This run uses the IHP SG13G2 PDK with a modified .lib file. The gates' delay, capacitance and power values were changed, so the results differ from those of the original IHP SG13G2. The other PDK files (.lef, .gds, wire RC) are unchanged.

===== config.mk =====
export PLATFORM = ihp-sg13g2
export DESIGN_NAME = sram_arbiter
export DESIGN_NICKNAME = d
export VERILOG_FILES = /design/src/rtl/sram_arbiter_pkg.sv /design/src/rtl/arb_id_fifo.sv /design/src/rtl/sram_arbiter.sv
export SDC_FILE = /design/constraint.sdc
export NUM_CORES = 1
export LEC_CHECK = 0
export ABC_AREA = 1
export BUFFER_PORTS_ARGS = -buffer_cell sg13g2_buf_2
export CELL_PAD_IN_SITES_DETAIL_PLACEMENT = 1
export CELL_PAD_IN_SITES_GLOBAL_PLACEMENT = 2
export CORE_MARGIN = 17
export CORE_UTILIZATION = 15
export DETAILED_ROUTE_END_ITERATION = 6
export GPL_TIMING_DRIVEN = 0
export LIB_FILES = /design/modified/sg13g2_stdcell_typ_1p20V_25C.lib
export PLACE_DENSITY = 0.88
export SETUP_SLACK_MARGIN = 0.1
export SYNTH_ARGS = -nofsm -noshare
export SYNTH_HDL_FRONTEND = slang
export SYNTH_SLANG_ARGS = --single-unit

===== constraint.sdc =====
create_clock -name clk -period 1.9 [get_ports clk]
set_clock_uncertainty 0.2 [all_clocks]
set_input_delay 0.38 -clock clk [delete_from_list [all_inputs] [get_ports clk]]
set_output_delay 0.38 -clock clk [all_outputs]
set_load 0.005 [all_outputs]

===== src/rtl/sram_arbiter_pkg.sv =====
// Shared definitions for the SRAM arbiter: master IDs, access-size encodings
// and the packed request bundle routed to the slave port.
package sram_arbiter_pkg;

    localparam logic MASTER_INST = 1'b0;
    localparam logic MASTER_DATA = 1'b1;

    typedef enum logic [1:0] {
        SIZE_BYTE = 2'b00,
        SIZE_HALF = 2'b01,
        SIZE_WORD = 2'b10
    } size_e;

    typedef struct packed {
        logic        wr;
        logic [1:0]  size;
        logic [31:0] addr;
        logic [31:0] wdata;
    } sreq_t;

endpackage


===== src/rtl/arb_id_fifo.sv =====
// Owner-ID FIFO: remembers which master issued each accepted slave request so
// responses can be routed back in acceptance order.
module arb_id_fifo #(
    parameter int DEPTH = 4
) (
    input  logic                     clk,
    input  logic                     rst,
    input  logic                     i_push,
    input  logic                     i_din,
    input  logic                     i_pop,
    output logic                     o_dout,
    output logic                     o_full,
    output logic                     o_empty,
    output logic [$clog2(DEPTH):0]   o_count
);

    localparam int AW = $clog2(DEPTH);
    localparam int CW = AW + 1;

    logic          r_mem [DEPTH];
    logic [AW-1:0] r_wr_ptr;
    logic [AW-1:0] r_rd_ptr;
    logic [CW-1:0] r_count;
    logic          w_push;
    logic          w_pop;

    assign o_full  = (r_count == CW'(DEPTH));
    assign o_empty = (r_count == '0);
    assign o_count = r_count;
    assign o_dout  = r_mem[r_rd_ptr];

    // Guard against overflow/underflow so the count stays within 0..DEPTH
    assign w_push = i_push && !o_full;
    assign w_pop  = i_pop && !o_empty;

    always_ff @(posedge clk) begin
        if (rst) begin
            r_wr_ptr <= '0;
            r_rd_ptr <= '0;
            r_count  <= '0;
        end else begin
            if (w_push) r_wr_ptr <= r_wr_ptr + 1'b1;
            if (w_pop)  r_rd_ptr <= r_rd_ptr + 1'b1;
            case ({w_push, w_pop})
                2'b10:   r_count <= r_count + 1'b1;
                2'b01:   r_count <= r_count - 1'b1;
                default: ;
            endcase
        end
    end

    always_ff @(posedge clk) begin
        if (w_push) r_mem[r_wr_ptr] <= i_din;
    end

endmodule


===== src/rtl/sram_arbiter.sv =====
// Two-master (instruction/data) arbiter onto one pipelined SRAM-like slave.
// Data master has fixed priority; responses return in order via an owner-ID FIFO.
module sram_arbiter
    import sram_arbiter_pkg::*;
#(
    parameter int DEPTH = 4
) (
    input  logic                    clk,
    input  logic                    rst,
    input  logic                    inst_req,
    input  logic                    inst_wr,
    input  logic [1:0]              inst_size,
    input  logic [31:0]             inst_addr,
    input  logic [31:0]             inst_wdata,
    output logic                    inst_addr_ok,
    output logic                    inst_data_ok,
    output logic [31:0]             inst_rdata,
    input  logic                    data_req,
    input  logic                    data_wr,
    input  logic [1:0]              data_size,
    input  logic [31:0]             data_addr,
    input  logic [31:0]             data_wdata,
    output logic                    data_addr_ok,
    output logic                    data_data_ok,
    output logic [31:0]             data_rdata,
    output logic                    s_req,
    output logic                    s_wr,
    output logic [1:0]              s_size,
    output logic [31:0]             s_addr,
    output logic [31:0]             s_wdata,
    input  logic                    s_addr_ok,
    input  logic                    s_data_ok,
    input  logic [31:0]             s_rdata,
    output logic [$clog2(DEPTH):0]  outstanding,
    output logic                    err
);

    logic                   w_grant_data;
    logic                   w_grant_inst;
    logic                   w_grant_any;
    logic                   w_full;
    logic                   w_empty;
    logic                   w_accept;
    logic                   w_pop;
    logic                   w_head;
    logic                   w_owner;
    logic [$clog2(DEPTH):0] w_count;
    sreq_t                  w_sel;
    logic                   r_err;

    assign w_grant_data = data_req;
    assign w_grant_inst = !data_req && inst_req;
    assign w_grant_any  = w_grant_data || w_grant_inst;

    always_comb begin
        w_sel = '0;
        if (w_grant_data)
            w_sel = {data_wr, data_size, data_addr, data_wdata};
        else if (w_grant_inst)
            w_sel = {inst_wr, inst_size, inst_addr, inst_wdata};
    end

    // Full blocks new requests even when a response pops this cycle
    assign s_req = !rst && w_grant_any && !w_full;
    assign {s_wr, s_size, s_addr, s_wdata} = rst ? '0 : w_sel;

    assign w_accept     = s_req && s_addr_ok;
    assign data_addr_ok = w_accept && w_grant_data;
    assign inst_addr_ok = w_accept && w_grant_inst;
    assign w_owner      = w_grant_data ? MASTER_DATA : MASTER_INST;

    assign w_pop        = !rst && s_data_ok && !w_empty;
    assign data_data_ok = w_pop && (w_head == MASTER_DATA);
    assign inst_data_ok = w_pop && (w_head == MASTER_INST);
    assign data_rdata   = data_data_ok ? s_rdata : '0;
    assign inst_rdata   = inst_data_ok ? s_rdata : '0;

    assign outstanding = rst ? '0 : w_count;
    assign err         = r_err && !rst;

    // A response with nothing outstanding is a slave protocol violation
    always_ff @(posedge clk) begin
        if (rst)
            r_err <= 1'b0;
        else if (s_data_ok && w_empty)
            r_err <= 1'b1;
    end

    arb_id_fifo #(
        .DEPTH (DEPTH)
    ) u_id_fifo (
        .clk     (clk),
        .rst     (rst),
        .i_push  (w_accept),
        .i_din   (w_owner),
        .i_pop   (w_pop),
        .o_dout  (w_head),
        .o_full  (w_full),
        .o_empty (w_empty),
        .o_count (w_count)
    );

endmodule


===== ihp-sg13g2_excerpts/config.mk =====
# From ihp-sg13g2/config.mk (excerpt)
# A value set with ?= is a default, which the design's own settings replace.
export DONT_USE_CELLS += \
sg13g2_lgcp_1 \
sg13g2_sighold \
sg13g2_slgcp_1 \
sg13g2_dfrbp_2
export MIN_ROUTING_LAYER    ?= Metal2
export MAX_ROUTING_LAYER    ?= Metal5

===== ihp-sg13g2_excerpts/tech.lef =====
# From ihp-sg13g2/lef/sg13g2_tech.lef (excerpt)
LAYER Metal2
  TYPE ROUTING ;
  DIRECTION VERTICAL ;
  PITCH 0.48 ;
  WIDTH 0.20 ;
END Metal2
LAYER Metal3
  TYPE ROUTING ;
  DIRECTION HORIZONTAL ;
  PITCH 0.42 ;
  WIDTH 0.20 ;
END Metal3
LAYER Metal4
  TYPE ROUTING ;
  DIRECTION VERTICAL ;
  PITCH 0.48 ;
  WIDTH 0.20 ;
END Metal4
LAYER Metal5
  TYPE ROUTING ;
  DIRECTION HORIZONTAL ;
  PITCH 0.42 ;
  WIDTH 0.20 ;
END Metal5
# From ihp-sg13g2/lef/sg13g2_stdcell.lef (excerpt)
SITE CoreSite
  CLASS CORE ;
  SIZE 0.48 BY 3.78 ;
END CoreSite

===== ihp-sg13g2_excerpts/setRC.tcl =====
# From ihp-sg13g2/setRC.tcl (excerpt)
# kohm/um and pF/um, for estimates until the routed wires are extracted.
set_layer_rc -layer Metal2 -resistance 2.53519E-03 -capacitance 1.69121E-04
set_layer_rc -layer Metal3 -resistance 1.54329E-03 -capacitance 1.82832E-04
set_layer_rc -layer Metal4 -resistance 6.31424E-04 -capacitance 1.66454E-04
set_layer_rc -layer Metal5 -resistance 6.84051E-04 -capacitance 8.57431E-05
set_wire_rc -signal -resistance 2.07259E-03 -capacitance 1.73072E-04
set_wire_rc -clock -resistance 2.48603E-03 -capacitance 1.44812E-04

===== ihp-sg13g2_excerpts/modified/cells.lib =====
/* modified .lib (not the original values) */
/* An excerpt, not the whole library; the values are the modified ones that the flow read. Cells:
   for some kinds of gate, the type with the most total area after synthesis of run 1. It also
   covers part of the worst setup path after synthesis of run 1. Delay tables are given for some
   arcs of that path, cut to the rows and columns near its slews and loads. Where several tables fit
   an arc's edges, the slowest sets its delay; tables that set no delay on this path are left out.
   The other tables are samples, cut to their first index points. Everything else is left out. */
/* /design/modified/sg13g2_stdcell_typ_1p20V_25C.lib (modified) */
library (sg13g2_stdcell_typ_1p20V_25C) {
  delay_model : table_lookup;
  capacitive_load_unit (1,pf);
  leakage_power_unit : "1pW";
  time_unit : "1ns";
  voltage_unit : "1V";
  nom_voltage : 1.2;
  power_lut_template (POWER_7x7ds1) {
    variable_1 : input_transition_time;
    variable_2 : total_output_net_capacitance;
  }
  lu_table_template (TIMING_DELAY_7x7ds1) {
    variable_1 : input_net_transition;
    variable_2 : total_output_net_capacitance;
  }
  power_lut_template (passive_POWER_7x1ds1) {
    variable_1 : input_transition_time;
  }
  cell (sg13g2_a21oi_2) {
    area : 14.5152;
    pin (Y) {
      direction : "output";
      function : "!((A1*A2)+B1)";
      timing () {
        related_pin : "B1";
        timing_sense : negative_unate;
        timing_type : combinational;
        when : "(A1 * !A2)";
        cell_rise (TIMING_DELAY_7x7ds1) {
          index_1 ("0.0186, 0.0966, 0.174");
          index_2 ("0.001, 0.0468, 0.078");
          values ( \
            "0.0389932, 0.171882, 0.2597", \
            "0.0640727, 0.206061, 0.294105", \
            "0.0787338, 0.238945, 0.328012" \
          );
        }
      }
    }
    pin (A1) {
      direction : "input";
      capacitance : 0.00523174;
    }
    pin (A2) {
      direction : "input";
      capacitance : 0.00547225;
    }
    pin (B1) {
      direction : "input";
      capacitance : 0.0050761;
    }
  }
  cell (sg13g2_a22oi_1) {
    area : 10.8486;
    cell_leakage_power : 297.171;
    pin (Y) {
      direction : "output";
      function : "!((A1*A2)+(B1*B2))";
      internal_power () {
        related_pin : "B2";
        rise_power (POWER_7x7ds1) {
          index_1 ("0.0186, 0.0966, 0.174");
          index_2 ("0.001, 0.0234, 0.039");
          values ( \
            "0.00369023, 0.00403869, 0.00402187", \
            "0.0033126, 0.00371623, 0.00380239", \
            "0.00338733, 0.00368855, 0.00367638" \
          );
        }
      }
    }
    pin (A1) {
      direction : "input";
      capacitance : 0.00279325;
    }
    pin (A2) {
      direction : "input";
      capacitance : 0.00278612;
    }
    pin (B1) {
      direction : "input";
      capacitance : 0.00273408;
    }
    pin (B2) {
      direction : "input";
      capacitance : 0.00271385;
    }
  }
  cell (sg13g2_buf_1) {
    area : 7.2576;
    cell_leakage_power : 257.039;
    pin (X) {
      direction : "output";
      function : "A";
    }
    pin (A) {
      direction : "input";
      capacitance : 0.00278397;
    }
  }
  cell (sg13g2_buf_8) {
    area : 23.5872;
    pin (X) {
      direction : "output";
      function : "A";
      timing () {
        related_pin : "A";
        timing_sense : positive_unate;
        timing_type : combinational;
        cell_fall (TIMING_DELAY_7x7ds1) {
          index_1 ("0.0186, 0.0966, 0.174");
          index_2 ("0.001, 0.1872");
          values ( \
            "0.0945612, 0.192876", \
            "0.150297, 0.250426", \
            "0.187406, 0.290781" \
          );
        }
      }
    }
    pin (A) {
      direction : "input";
      capacitance : 0.0105359;
    }
  }
  cell (sg13g2_dfrbpq_1) {
    area : 48.9888;
    cell_leakage_power : 898.508;
    pin (Q) {
      direction : "output";
      function : "IQ";
      timing () {
        related_pin : "CLK";
        timing_sense : non_unate;
        timing_type : rising_edge;
        cell_rise (TIMING_DELAY_7x7ds1) {
          index_1 ("0.0186, 0.0966");
          index_2 ("0.001, 0.0234, 0.039");
          values ( \
            "0.201642, 0.285807, 0.341685", \
            "0.250109, 0.335016, 0.391043" \
          );
        }
      }
    }
    pin (CLK) {
      direction : "input";
      capacitance : 0.00337901;
      internal_power () {
        rise_power (passive_POWER_7x1ds1) {
          index_1 ("0.0186, 0.0966");
          values ( \
            "0.0140294, 0.0135388" \
          );
        }
      }
    }
    pin (D) {
      direction : "input";
      capacitance : 0.00173194;
    }
    pin (RESET_B) {
      direction : "input";
      capacitance : 0.00620573;
    }
    ff (IQ,IQN) {
      clear : "RESET_B'";
      clocked_on : "CLK";
      next_state : "D";
    }
  }
  cell (sg13g2_inv_1) {
    area : 5.4432;
    cell_leakage_power : 81.2741;
    pin (Y) {
      direction : "output";
      function : "!(A)";
      timing () {
        related_pin : "A";
        timing_sense : negative_unate;
        timing_type : combinational;
        cell_rise (TIMING_DELAY_7x7ds1) {
          index_1 ("0.0186, 0.0966");
          index_2 ("0.001, 0.0234, 0.039");
          values ( \
            "0.0255002, 0.105272, 0.15889", \
            "0.0493934, 0.15795, 0.213704" \
          );
        }
      }
    }
    pin (A) {
      direction : "input";
      capacitance : 0.00255203;
    }
  }
  cell (sg13g2_inv_4) {
    area : 10.8864;
    pin (Y) {
      direction : "output";
      function : "!(A)";
      timing () {
        related_pin : "A";
        timing_sense : negative_unate;
        timing_type : combinational;
        cell_rise (TIMING_DELAY_7x7ds1) {
          index_1 ("0.0186, 0.0966, 0.174");
          index_2 ("0.001, 0.0936");
          values ( \
            "0.0207204, 0.104668", \
            "0.0385218, 0.157262", \
            "0.0470839, 0.198822" \
          );
        }
      }
    }
    pin (A) {
      direction : "input";
      capacitance : 0.00998678;
    }
  }
  cell (sg13g2_mux2_1) {
    area : 18.144;
    cell_leakage_power : 512.385;
    pin (X) {
      direction : "output";
      function : "(!S*A0)+(S*A1)";
      timing () {
        related_pin : "A0";
        timing_sense : positive_unate;
        timing_type : combinational;
        cell_rise (TIMING_DELAY_7x7ds1) {
          index_1 ("0.0186, 0.0966");
          index_2 ("0.001, 0.0234");
          values ( \
            "0.0956479, 0.181146", \
            "0.138643, 0.224544" \
          );
        }
      }
    }
    pin (A0) {
      direction : "input";
      capacitance : 0.00266933;
    }
    pin (A1) {
      direction : "input";
      capacitance : 0.00276923;
    }
    pin (S) {
      direction : "input";
      capacitance : 0.0048483;
    }
  }
  cell (sg13g2_nand2_2) {
    area : 10.8864;
    cell_leakage_power : 287.465;
    pin (Y) {
      direction : "output";
      function : "!(A*B)";
      timing () {
        related_pin : "A";
        timing_sense : negative_unate;
        timing_type : combinational;
        cell_fall (TIMING_DELAY_7x7ds1) {
          index_1 ("0.0186, 0.0966");
          index_2 ("0.001, 0.0468, 0.078");
          values ( \
            "0.0377522, 0.174742, 0.26518", \
            "0.0661833, 0.231044, 0.32258" \
          );
        }
      }
    }
    pin (A) {
      direction : "input";
      capacitance : 0.00603895;
    }
    pin (B) {
      direction : "input";
      capacitance : 0.00617018;
    }
  }
  cell (sg13g2_nor2_1) {
    area : 7.2576;
    cell_leakage_power : 181.602;
    pin (Y) {
      direction : "output";
      function : "!(A+B)";
      internal_power () {
        related_pin : "B";
        rise_power (POWER_7x7ds1) {
          index_1 ("0.0186, 0.0966, 0.174");
          index_2 ("0.001, 0.0234");
          values ( \
            "0.00218997, 0.00259958", \
            "0.00210819, 0.00235125", \
            "0.00225926, 0.00232957" \
          );
        }
      }
    }
    pin (A) {
      direction : "input";
      capacitance : 0.00322312;
    }
    pin (B) {
      direction : "input";
      capacitance : 0.0030942;
    }
  }
  cell (sg13g2_nor2b_2) {
    area : 12.7008;
    pin (Y) {
      direction : "output";
      function : "!(A+!B_N)";
      timing () {
        related_pin : "A";
        timing_sense : negative_unate;
        timing_type : combinational;
        cell_rise (TIMING_DELAY_7x7ds1) {
          index_1 ("0.0186, 0.0966");
          index_2 ("0.001, 0.0468, 0.078");
          values ( \
            "0.0411673, 0.22367, 0.344503", \
            "0.0687491, 0.271006, 0.392026" \
          );
        }
      }
    }
    pin (A) {
      direction : "input";
      capacitance : 0.00601195;
    }
    pin (B_N) {
      direction : "input";
      capacitance : 0.0028413;
    }
  }
  cell (sg13g2_tiehi) {
    area : 7.2576;
    cell_leakage_power : 87.0991;
    pin (L_HI) {
      direction : "output";
      function : "1";
    }
  }
}

(results with the modified .lib)
Yosys cells after proc, flatten, opt, wreduce, memory -nomap -nowiden
Memories as Yosys holds them, arrays and structs flattened. A register that Yosys moved wholly into a read port is not among the register bits.
Cells that the tools add are included.

word-level totals
  register bits after elaboration = 8
  latch bits = 0
  RAM bits = 4
  bits in read-only memories = 0
  bits of input ports = 172
  output and inout bits = 140
  word-level logic and storage cells = 46
  memories kept = 1

operators by class
  add/subtract/negate cells = 4
  multiply operators = 0
  divide/modulo/power cells = 0
  magnitude comparators = 0
  eq/ne operators = 3
  shift-type cells = 0
  muxes and demuxes = 12
  bitwise logic cells = 1
  reductions and logical operators = 21

memories
  memory           words  width  rd ports  clocked after memory_dff  write ports  line               source
  u_id_fifo.r_mem  4      1      1         1                         1            arb_id_fifo.sv:20  logic r_mem [DEPTH];

operators by type and width
  kind                   count
  $mux W67               3
  $mux W32               2
  $logic_and A1 B1 Y1    14
  $pmux W3 S2            1
  $add A2 B1 Y2 const B  2
  $logic_not A1 Y1       4
  $mux W2                2
  $add A3 B1 Y3 const B  1
  $eq A3 B3 Y1 const B   1
  $logic_not A3 Y1       1
  $mux W1                3
  $mux W3                1
  $sub A3 B1 Y3 const B  1
  $eq A2 B1 Y1 const B   1
  $eq A2 B2 Y1 const B   1
  $reduce_bool A2 Y1     1
  $logic_or A1 B1 Y1     1
  $not A1 Y1             1

Logic depth before layout (Yosys ltp)
Gate-level depths: netlist of run 1.

  depth in word-level cells = 9
  gate-level depth with buffers = 11

Modules after synthesis
Synthesis of run 1 repeated with hierarchy kept, for this count alone.

unflattened totals
  cell total of the unflattened synthesis = 366
  area total of the unflattened synthesis = 3613.5 µm²

modules (own cells, without submodules)
  module        times used  cells an instance  area an instance (µm²)  seq. area each (µm²)
  sram_arbiter  1           286                2421.5                  49.0
  arb_id_fifo   1           80                 1192.0                  636.9

Least setup slack after synthesis of run 1
OpenSTA, ideal clock, no wires.

  kind = input -> output
  start = in rst
  end = out inst_rdata[10]
  data arrival time = 1.333 ns
  data required time = 1.320 ns
  path slack = -0.013 ns
  cell stages on the path = 9
  buffers on the path = 2
  cell sequence = buf_8 inv_4 nand2_2 a21oi_2 inv_4 nor2b_2 buf_8 nand2_2 inv_1

between the ends
  cells in the longest elaborated chain, start to end = 5

ends and longest elaborated chain
  item                               line                source
  from (decl)                        sram_arbiter.sv:9   input logic rst,
  $logic_not A1 Y1                   sram_arbiter.sv:72  assign w_pop = !rst && s_data_ok && !w_empty;
  $logic_and A1 B1 Y1 (2 in series)  sram_arbiter.sv:72
  $logic_and A1 B1 Y1                sram_arbiter.sv:74  assign inst_data_ok = w_pop && (w_head == MASTER_INST);
  $mux W32                           sram_arbiter.sv:76  assign inst_rdata = inst_data_ok ? s_rdata : '0;
  to (decl)                          sram_arbiter.sv:17  output logic [31:0] inst_rdata,

No other way between the ends.

The excerpt's cells in the synthesized netlist of run 1
instances and area
  cell type         count  area of all instances (µm²)
  a22oi_1           67     726.9
  dfrbpq_1          14     685.8
  nor2_1            88     638.7
  nand2_2           30     326.6
  inv_1             48     261.3
  buf_1             19     137.9
  buf_8             4      94.3
  a21oi_2           2      29.0
  nor2b_2           2      25.4
  inv_4             2      21.8
  mux2_1            1      18.1
  tiehi             1      7.3
  other types (10)  83     749.3
  total             361    3722.4

Cell delays on the worst setup path before layout of run 1
OpenSTA, ideal clock, no wires.

start of the path
  kind = input -> output
  input arrival = 0.3800 ns

arc by arc
  cell type  timing arc  edges         input transition (ns)  fanout  load (pF)  cell delay (ns)  arrival at the output (ns)
  buf_8      A to X      fall to fall  0.0000                 9       0.0343     0.0988           0.4788
  inv_4      A to Y      fall to rise  0.0416                 1       0.0061     0.0312           0.5100
  nand2_2    A to Y      rise to fall  0.0227                 2       0.0082     0.0609           0.5708
  a21oi_2    B1 to Y     fall to rise  0.0508                 6       0.0253     0.1217           0.6926
  inv_4      A to Y      rise to fall  0.1281                 5       0.0181     0.0658           0.7584
  nor2b_2    A to Y      fall to rise  0.0465                 6       0.0416     0.2192           0.9775
  buf_8      A to X      rise to rise  0.2509                 10      0.0614     0.2418           1.2194
  nand2_2    A to Y      rise to fall  0.0788                 1       0.0025     0.0649           1.2843
  inv_1      A to Y      fall to rise  0.0435                 1       0.0050     0.0490           1.3333

end of the path
  data arrival time = 1.3333 ns
  data required time = 1.3200 ns
  path slack = -0.0133 ns

(results with the modified .lib)
==> run_results.csv, run 1 <==
group,metric,value,unit
synth,synth_top_area_cell,"a22oi_1",
floorplanning,tapCellCount,0,
detailed_routing,detail-route-antenna-nets,0,
synth,synth.distinct_cells,22,
floorplanning,die_h,192,microns
clock_network,clock_latency,210,ps
timing,finalCritPeriodShare,1.19,
placed_design,hpwl,18.5,mm
timing,drv_fanout,0,
synth,ys_warn_count,1,
worst_setup_path,arrival,1680,ps
grt,grt_overflow,0,
pwr,powerDensity,197,nW/um^2
detailed_routing,wire_per_inst,30.0,microns
detailed_routing,drc_errors,0,
layout,area_growth,157,%
timing,setup_violations,128,
clock_network,htreeDepth,1,
pwr,combPwrFrac,0.564,
placed_design,io_buffer_count,310,
layout,fillers,1827,
synth,synth_area_leaders,"a22oi_1, dfrbpq_1, nor2_1",
timing,fmax,442,MHz
timing,worst_slew_pin_slew,269,ps
clock_network,clock_path_buffers,2,
timing,rsz0062_at_grt,"true",
floorplanning,initial_core_util,0.153,
floorplanning,io_pins,312,
floorplanning,core_region_area,24300,sq um
synth,synth_top_area_frac,0.195,
grt,antenna_found_initial,0,
worst_setup_path,critPathMaxFanout,8,
pwr,internal_power,1370,uW
synth,netlist_instances,361,
worst_setup_path,critical_path_required,1320,ps
pwr,leakage,1.57,uW
synth,yosysSeqAreaShare,0.184,
run_status,status,"complete, but fails checks",
detailed_routing,drt_pass1_iterations,4,
synth,synth_seq_cells,14,
layout,diodes,0,
grt,grt_pass1_wl,30.6,mm
floorplanning,die_area,36700,sq um
layout,drive_gt1_frac,0.724,
grt,track_usage,0.0740,
pwr,p_switching,521,uW
floorplanning,fp.dieW,192,microns
timing,setup_slack,-361,ps
synth,ys.flop_type,"dfrbpq_1",
synth,synth_area,3720,sq um
detailed_routing,vias_per_cell,5.03,
layout,nets,941,
detailed_routing,routed_wl,23.0,mm
grt,grt_pass1_vias,3954,
grt,grt_start_max_net_pins,9,
pwr,seqPwrFrac,0.324,
clock_network,clk_pin_slew,50,ps
synth,syn_avg_cell_area,10.3,sq um
clock_network,ctsHoldBuffers,0,
run_status,violations,"negative setup slack",
floorplanning,fp-row-count,41,
placed_design,gp_congestion,0.585,
layout,seq_area,693,sq um
timing,period_minus_slack,2260,ps
worst_setup_path,setup.worst_path.class,"reg2out",
layout,multi_input_area,2790,sq um
pwr,p_sw_frac,0.275,
worst_hold_path,hp-class,"reg2reg",
timing,slew_headroom,0.893,
clock_network,numCtsBuffers,3,
pwr,clkPwrFrac,0.112,
clock_network,root_buffer,"buf_8",
timing,hold_slack,207,ps
clock_network,clock_sinks,14,
worst_setup_path,cp-start-kind,"flop",
timing,finalHoldViolCount,0,
flow_run,maxCapViolations,0,
worst_setup_path,cp-end-kind,"primary output",
clock_network,cts_tree,"done",
detailed_routing,dr_total_vias,3855,
pwr,peakVddDrop,2.48,mV
detailed_routing,dr.first_iter.drc_count,176,
layout,final_core_util,0.394,
timing,slew_viol_final,0,
-- cells in the final DEF, fill, tap and decap left out, drive strengths merged --
cell type / instances
nand3: 2
nor3: 8
tiehi: 14
buf: 422
inv: 52
a22oi: 67
a21oi: 19
nor2: 89
mux2: 1
dfrbpq: 14
nand2b: 1
nor2b: 38
nand2: 40
-- logic make-up (layout without fill, tap and decap cells) --
family,after synthesis,count (layout),share of synthesized area
and+or+nand+nor,178,178,0.403
AOI/OAI and AO/OA,86,86,0.244
buffers and inverters,81,474,0.161
DFF,14,14,0.184
other,1,14,0.00195
muxes,1,1,0.00487
-- stage by stage --
stage	cell area (sq um)	worst slack (ps)	setup TNS, ps	std cells	total power (uW)
finish	9590	-361	-23240	767	1890
global route	9590	-488	-35780	767	1980
CTS	8880	-371	-28460	755	1760
detailed placement	6870	-1110	-102610	713	1270
global placement	6660	-509	-40620	684	1240
floorplan	3850	-7.08	-9.90	374	907
-- area by class of cell --
cell class	count	share of cell area
Buffer	29	0.0867
Clock buffer	3	0.00738
Timing Repair Buffer	390	0.493
Tie cell	14	0.0106
Inverter	52	0.0398
Sequential cell	14	0.0723
Multi-Input combinational cell	265	0.291
-- path summary, 6_finish.rpt --
path                         from                    to  slack, ps  cells after the start
max reg2reg  u_id_fifo.o_count[1]  u_id_fifo.o_count[2]         80                     13
max                          flop        inst_rdata[28]       -360                      8
min            u_id_fifo.r_mem[2]    u_id_fifo.r_mem[2]        210                      2
min reg2reg    u_id_fifo.r_mem[2]    u_id_fifo.r_mem[2]        210                      2
-- worst max-delay path, stage by stage (launching register included) --
cell and delay, ps:
dfrbpq_2 260, mux2_1 210, a21oi_2 70, nor2b_2 310, buf_8 230, buf_16 130, nand2_2 70, inv_2 60
buf_8 120
-- synthesized netlist by cell type (3+ instances only) --
library cell,instances
nor2_1,88
a22oi_1,67
inv_1,48
nor2b_1,36
nand2_2,30
buf_1,19
a21oi_1,17
dfrbpq_1,14
nand2_1,10
nor3_1,8
buf_8,4
buf_2,3
buf_4,3
-- layer usage --
| layer | GRT usage | up-vias | routed length [microns] |
|---|---|---|---|
| Metal5 | 0 | - | 0 |
| Metal2 | 0.197 | 1812 | 13600 |
| Metal1 | - | 1995 | - |
| Metal3 | 0.109 | 48 | 9110 |
| Metal4 | 0 | 0 | 255 |
-- power by group through the flow --
stage	combinational [uW]	sequential [uW]	clock [uW]
finish	1070	613	213
global route	1140	617	228
CTS	932	610	219
detailed placement	654	616	0
global placement	626	616	0
floorplan	298	609	0
-- what timing repair did --
action / 4_1_cts / 5_1_grt
setup endpoints to repair: 146 / 150
gates resized for setup: 234 / 82
pin swaps: 10 / 38
gates cloned: 0 / 0
setup buffers: 40 / 16
No activity file was read; power rests on OpenSTA's default activity.
==> run 2, diff against run 1 <==
- ABC_AREA: 1 -> 0
- PLACE_DENSITY: 0.88 -> 0.87
(results with the modified .lib)
==> run 2 against run 1 <==
Effect of this change:
- the run still ends with negative setup slack unresolved
- core utilization is 1.4 points lower
- critical endpoint is now s_addr[15]
- wire length is 4.4% higher
- global-route usage is 0.85 points higher
- synthesized cell count is 4.2% lower
- worst setup slack worse by 63 ps
- die area is 0.16% lower
- final cell count is 3.5% lower
- design area is 3.5% lower
- power is 3.1% higher
- clock-buffer cell count stayed put
- critical path depth is 3 higher
==> run_results.csv, run 2 <==
group,metric,value,unit
timing,slew_viol_final,0,
worst_setup_path,crit_path_cell_trace,"buf_16, buf_16, buf_16, nor2_2, buf_8, buf_16, buf_16, buf_16, a22oi_1, nor2_1, buf_2",
clock_network,clock_path_buffers,2,
worst_hold_path,hp-class,"reg2reg",
layout,multi_input_area,3000,sq um
grt,grtUsagemetal4,0,
layout,final_cell_mix,"buf_2, nor2_2, a22oi_1, nor2_1, buf_16",
pwr,peakVddDrop,2.20,mV
floorplanning,die_area,36600,sq um
clock_network,clock_sinks,14,
clock_network,root_buffer,"buf_8",
layout,seq_area,691,sq um
flow_run,maxCapViolations,0,
pwr,powerDensity,211,nW/um^2
timing,hold_slack,201,ps
layout,drive_gt1_frac,0.699,
layout,fillers,1829,
worst_setup_path,cp.depth,11,
synth,yosysSeqAreaShare,0.185,
worst_hold_path,min_path_cells,2,
timing,finalCritPeriodShare,1.22,
run_status,violations,"negative setup slack",
timing,drv_fanout,0,
worst_setup_path,critPathMaxStageDelay,210,ps
clock_network,numCtsBuffers,3,
worst_setup_path,critPathMaxFanout,8,
detailed_routing,dr.first_iter.drc_count,122,
worst_setup_path,arrival,1740,ps
pwr,leakage,1.59,uW
timing,slew_headroom,0.858,
timing,setup_slack,-424,ps
worst_setup_path,setup.worst_path.class,"in2out",
clock_network,cts_tree,"done",
synth,ys_warn_count,1,
detailed_routing,routed_wl,24.0,mm
detailed_routing,dr_total_vias,3654,
worst_setup_path,path_buf_inv,8,
floorplanning,core_region_area,24300,sq um
worst_setup_path,path_delay_family,"buffers and inverters",
run_status,status,"complete, but fails checks",
detailed_routing,wl_metal4,159,microns
grt,grt_start_max_net_pins,9,
synth,synth.distinct_cells,27,
synth,synth_seq_cells,14,
timing,period_minus_slack,2320,ps
synth,synth_top_area_frac,0.273,
floorplanning,tapCellCount,0,
layout,final_cell_area,9250,sq um
detailed_routing,drt_pass1_iterations,4,
layout,nets,914,
synth,netlist_instances,346,
synth,synth_most_common_cell,"nor2_1",
clock_network,htreeDepth,1,
grt,top_usage_layer,"Metal2",
detailed_routing,wire_per_inst,32.4,microns
timing,setup_violations,135,
synth,syn_avg_cell_area,10.7,sq um
synth,synth_top_area_cell,"nor2_1",
floorplanning,die_h,191,microns
floorplanning,io_pins,312,
timing,fmax,430,MHz
timing,worst_slew_pin_slew,356,ps
worst_setup_path,reg2regPathDepth,8,
layout,diodes,0,
placed_design,post-place-ws,-1440,ps
grt,grt_pass1_wl,33.2,mm
grt,antenna_found_initial,0,
grt,gr-usage-metal2,0.186,
placed_design,hpwl,19.5,mm
worst_setup_path,cp-end-kind,"primary output",
worst_setup_path,critical_path_required,1320,ps
grt,grt_overflow,0,
pwr,total_power,1950,uW
detailed_routing,dr_wl_metal3,12.2,mm
synth,synth_area,3720,sq um
grt,grt_pass1_vias,4065,
detailed_routing,vias_per_cell,4.94,
placed_design,io_buffer_count,310,
synth,ys.flop_type,"dfrbpq_1",
detailed_routing,drc_errors,0,
worst_setup_path,critPathMostFrequentCell,"buf_16",
grt,track_usage,0.0826,
floorplanning,fp-row-count,41,
layout,final_common_cell,"buf_2",
synth,synth_area_leaders,"nor2_1, a22oi_1, dfrbpq_1",
detailed_routing,wl_metal2,11.6,mm
timing,setup-tns-final,-44980,ps
detailed_routing,detail-route-antenna-nets,0,
worst_setup_path,cp-start-kind,"input pin",
floorplanning,initial_core_util,0.153,
worst_setup_path,critPathSlowestCell,"buf_8",
grt,use_metal3,0.148,
placed_design,dpl_cell_area,7050,sq um
timing,rsz0062_at_grt,"true",
placed_design,gp_congestion,0.640,
clock_network,clock_latency,210,ps
clock_network,clk_pin_slew,50,ps
synth,synth.cells.most_frequent,"nor2_1, a22oi_1, nand2_2, buf_1, dfrbpq_1",
layout,area_growth,149,%
timing,finalHoldViolCount,0,
floorplanning,fp.dieW,191,microns
[run 2: cell types whose count changed after synthesis, sizes merged, moves of 6 or more]
cell,before,now
buf,29,37
nor2b,38,4
inv,52,8
mux2,1,7
nand2,40,34
nor2,89,142
a21oi,19,4
[run 2: cell type report]
class | instances | share of cell area
Buffer | 37 | 0.106
Multi-Input combinational cell | 286 | 0.325
Tie cell | 14 | 0.0110
Inverter | 8 | 0.00471
Clock buffer | 3 | 0.00765
Timing Repair Buffer | 378 | 0.471
Sequential cell | 14 | 0.0748
[run 2: logic make-up after synthesis]
kind of cell / Yosys count / share of synthesized area
buffers and inverters: 45 / 0.109
AOI/OAI and AO/OA: 75 / 0.219
muxes: 7 / 0.0342
and+or+nand+nor: 201 / 0.440
xor gates and xnor gates: 3 / 0.0117
DFF: 14 / 0.185
other: 1 / 0.00195
[run 2: path summary, 6_finish.rpt]
| kind | startpoint | to | slack, ps |
|---|---|---|---|
| setup reg to reg | u_id_fifo.o_count[2] | u_id_fifo.r_mem[1] | 80 |
| setup / recovery | data_req | s_addr[15] | -420 |
| hold reg to reg | r_err | r_err | 200 |
| hold / removal | r_err | r_err | 200 |
[run 2: through the flow]
| step | std cells | utilization |
|---|---|---|
| after floorplan | 359 | - |
| after global placement | 669 | 0.280 |
| after detailed placement | 703 | 0.290 |
| after CTS | 731 | 0.367 |
| after global routing | 740 | 0.380 |
| final | 740 | 0.380 |
[run 2: report_power, final]
part           total [uW]  switching (uW)  internal, uW
registers             566            13.4           553
logic                1180             451           729
clock network         206            74.0           130
[run 2: repair_timing]
item | CTS | global route
gates cloned | 0 | 0
setup endpoints to repair | 149 | 144
hold buffers | 0 | 0
pin swaps | 81 | 39
resized for setup | 187 | 45
setup buffers | 25 | 12
[run 2: tightest hold or removal path: stages, from the launching register on]
cell and delay, ps:
dfrbpq_1 260, a21oi_1 60, nor2_1 50
[run 2: routing by layer]
layer,part of all wire,vias up
Metal1,-,1970
Metal2,0.49,1652
Metal3,0.51,32
Metal4,0.0066,0
Metal5,0,-
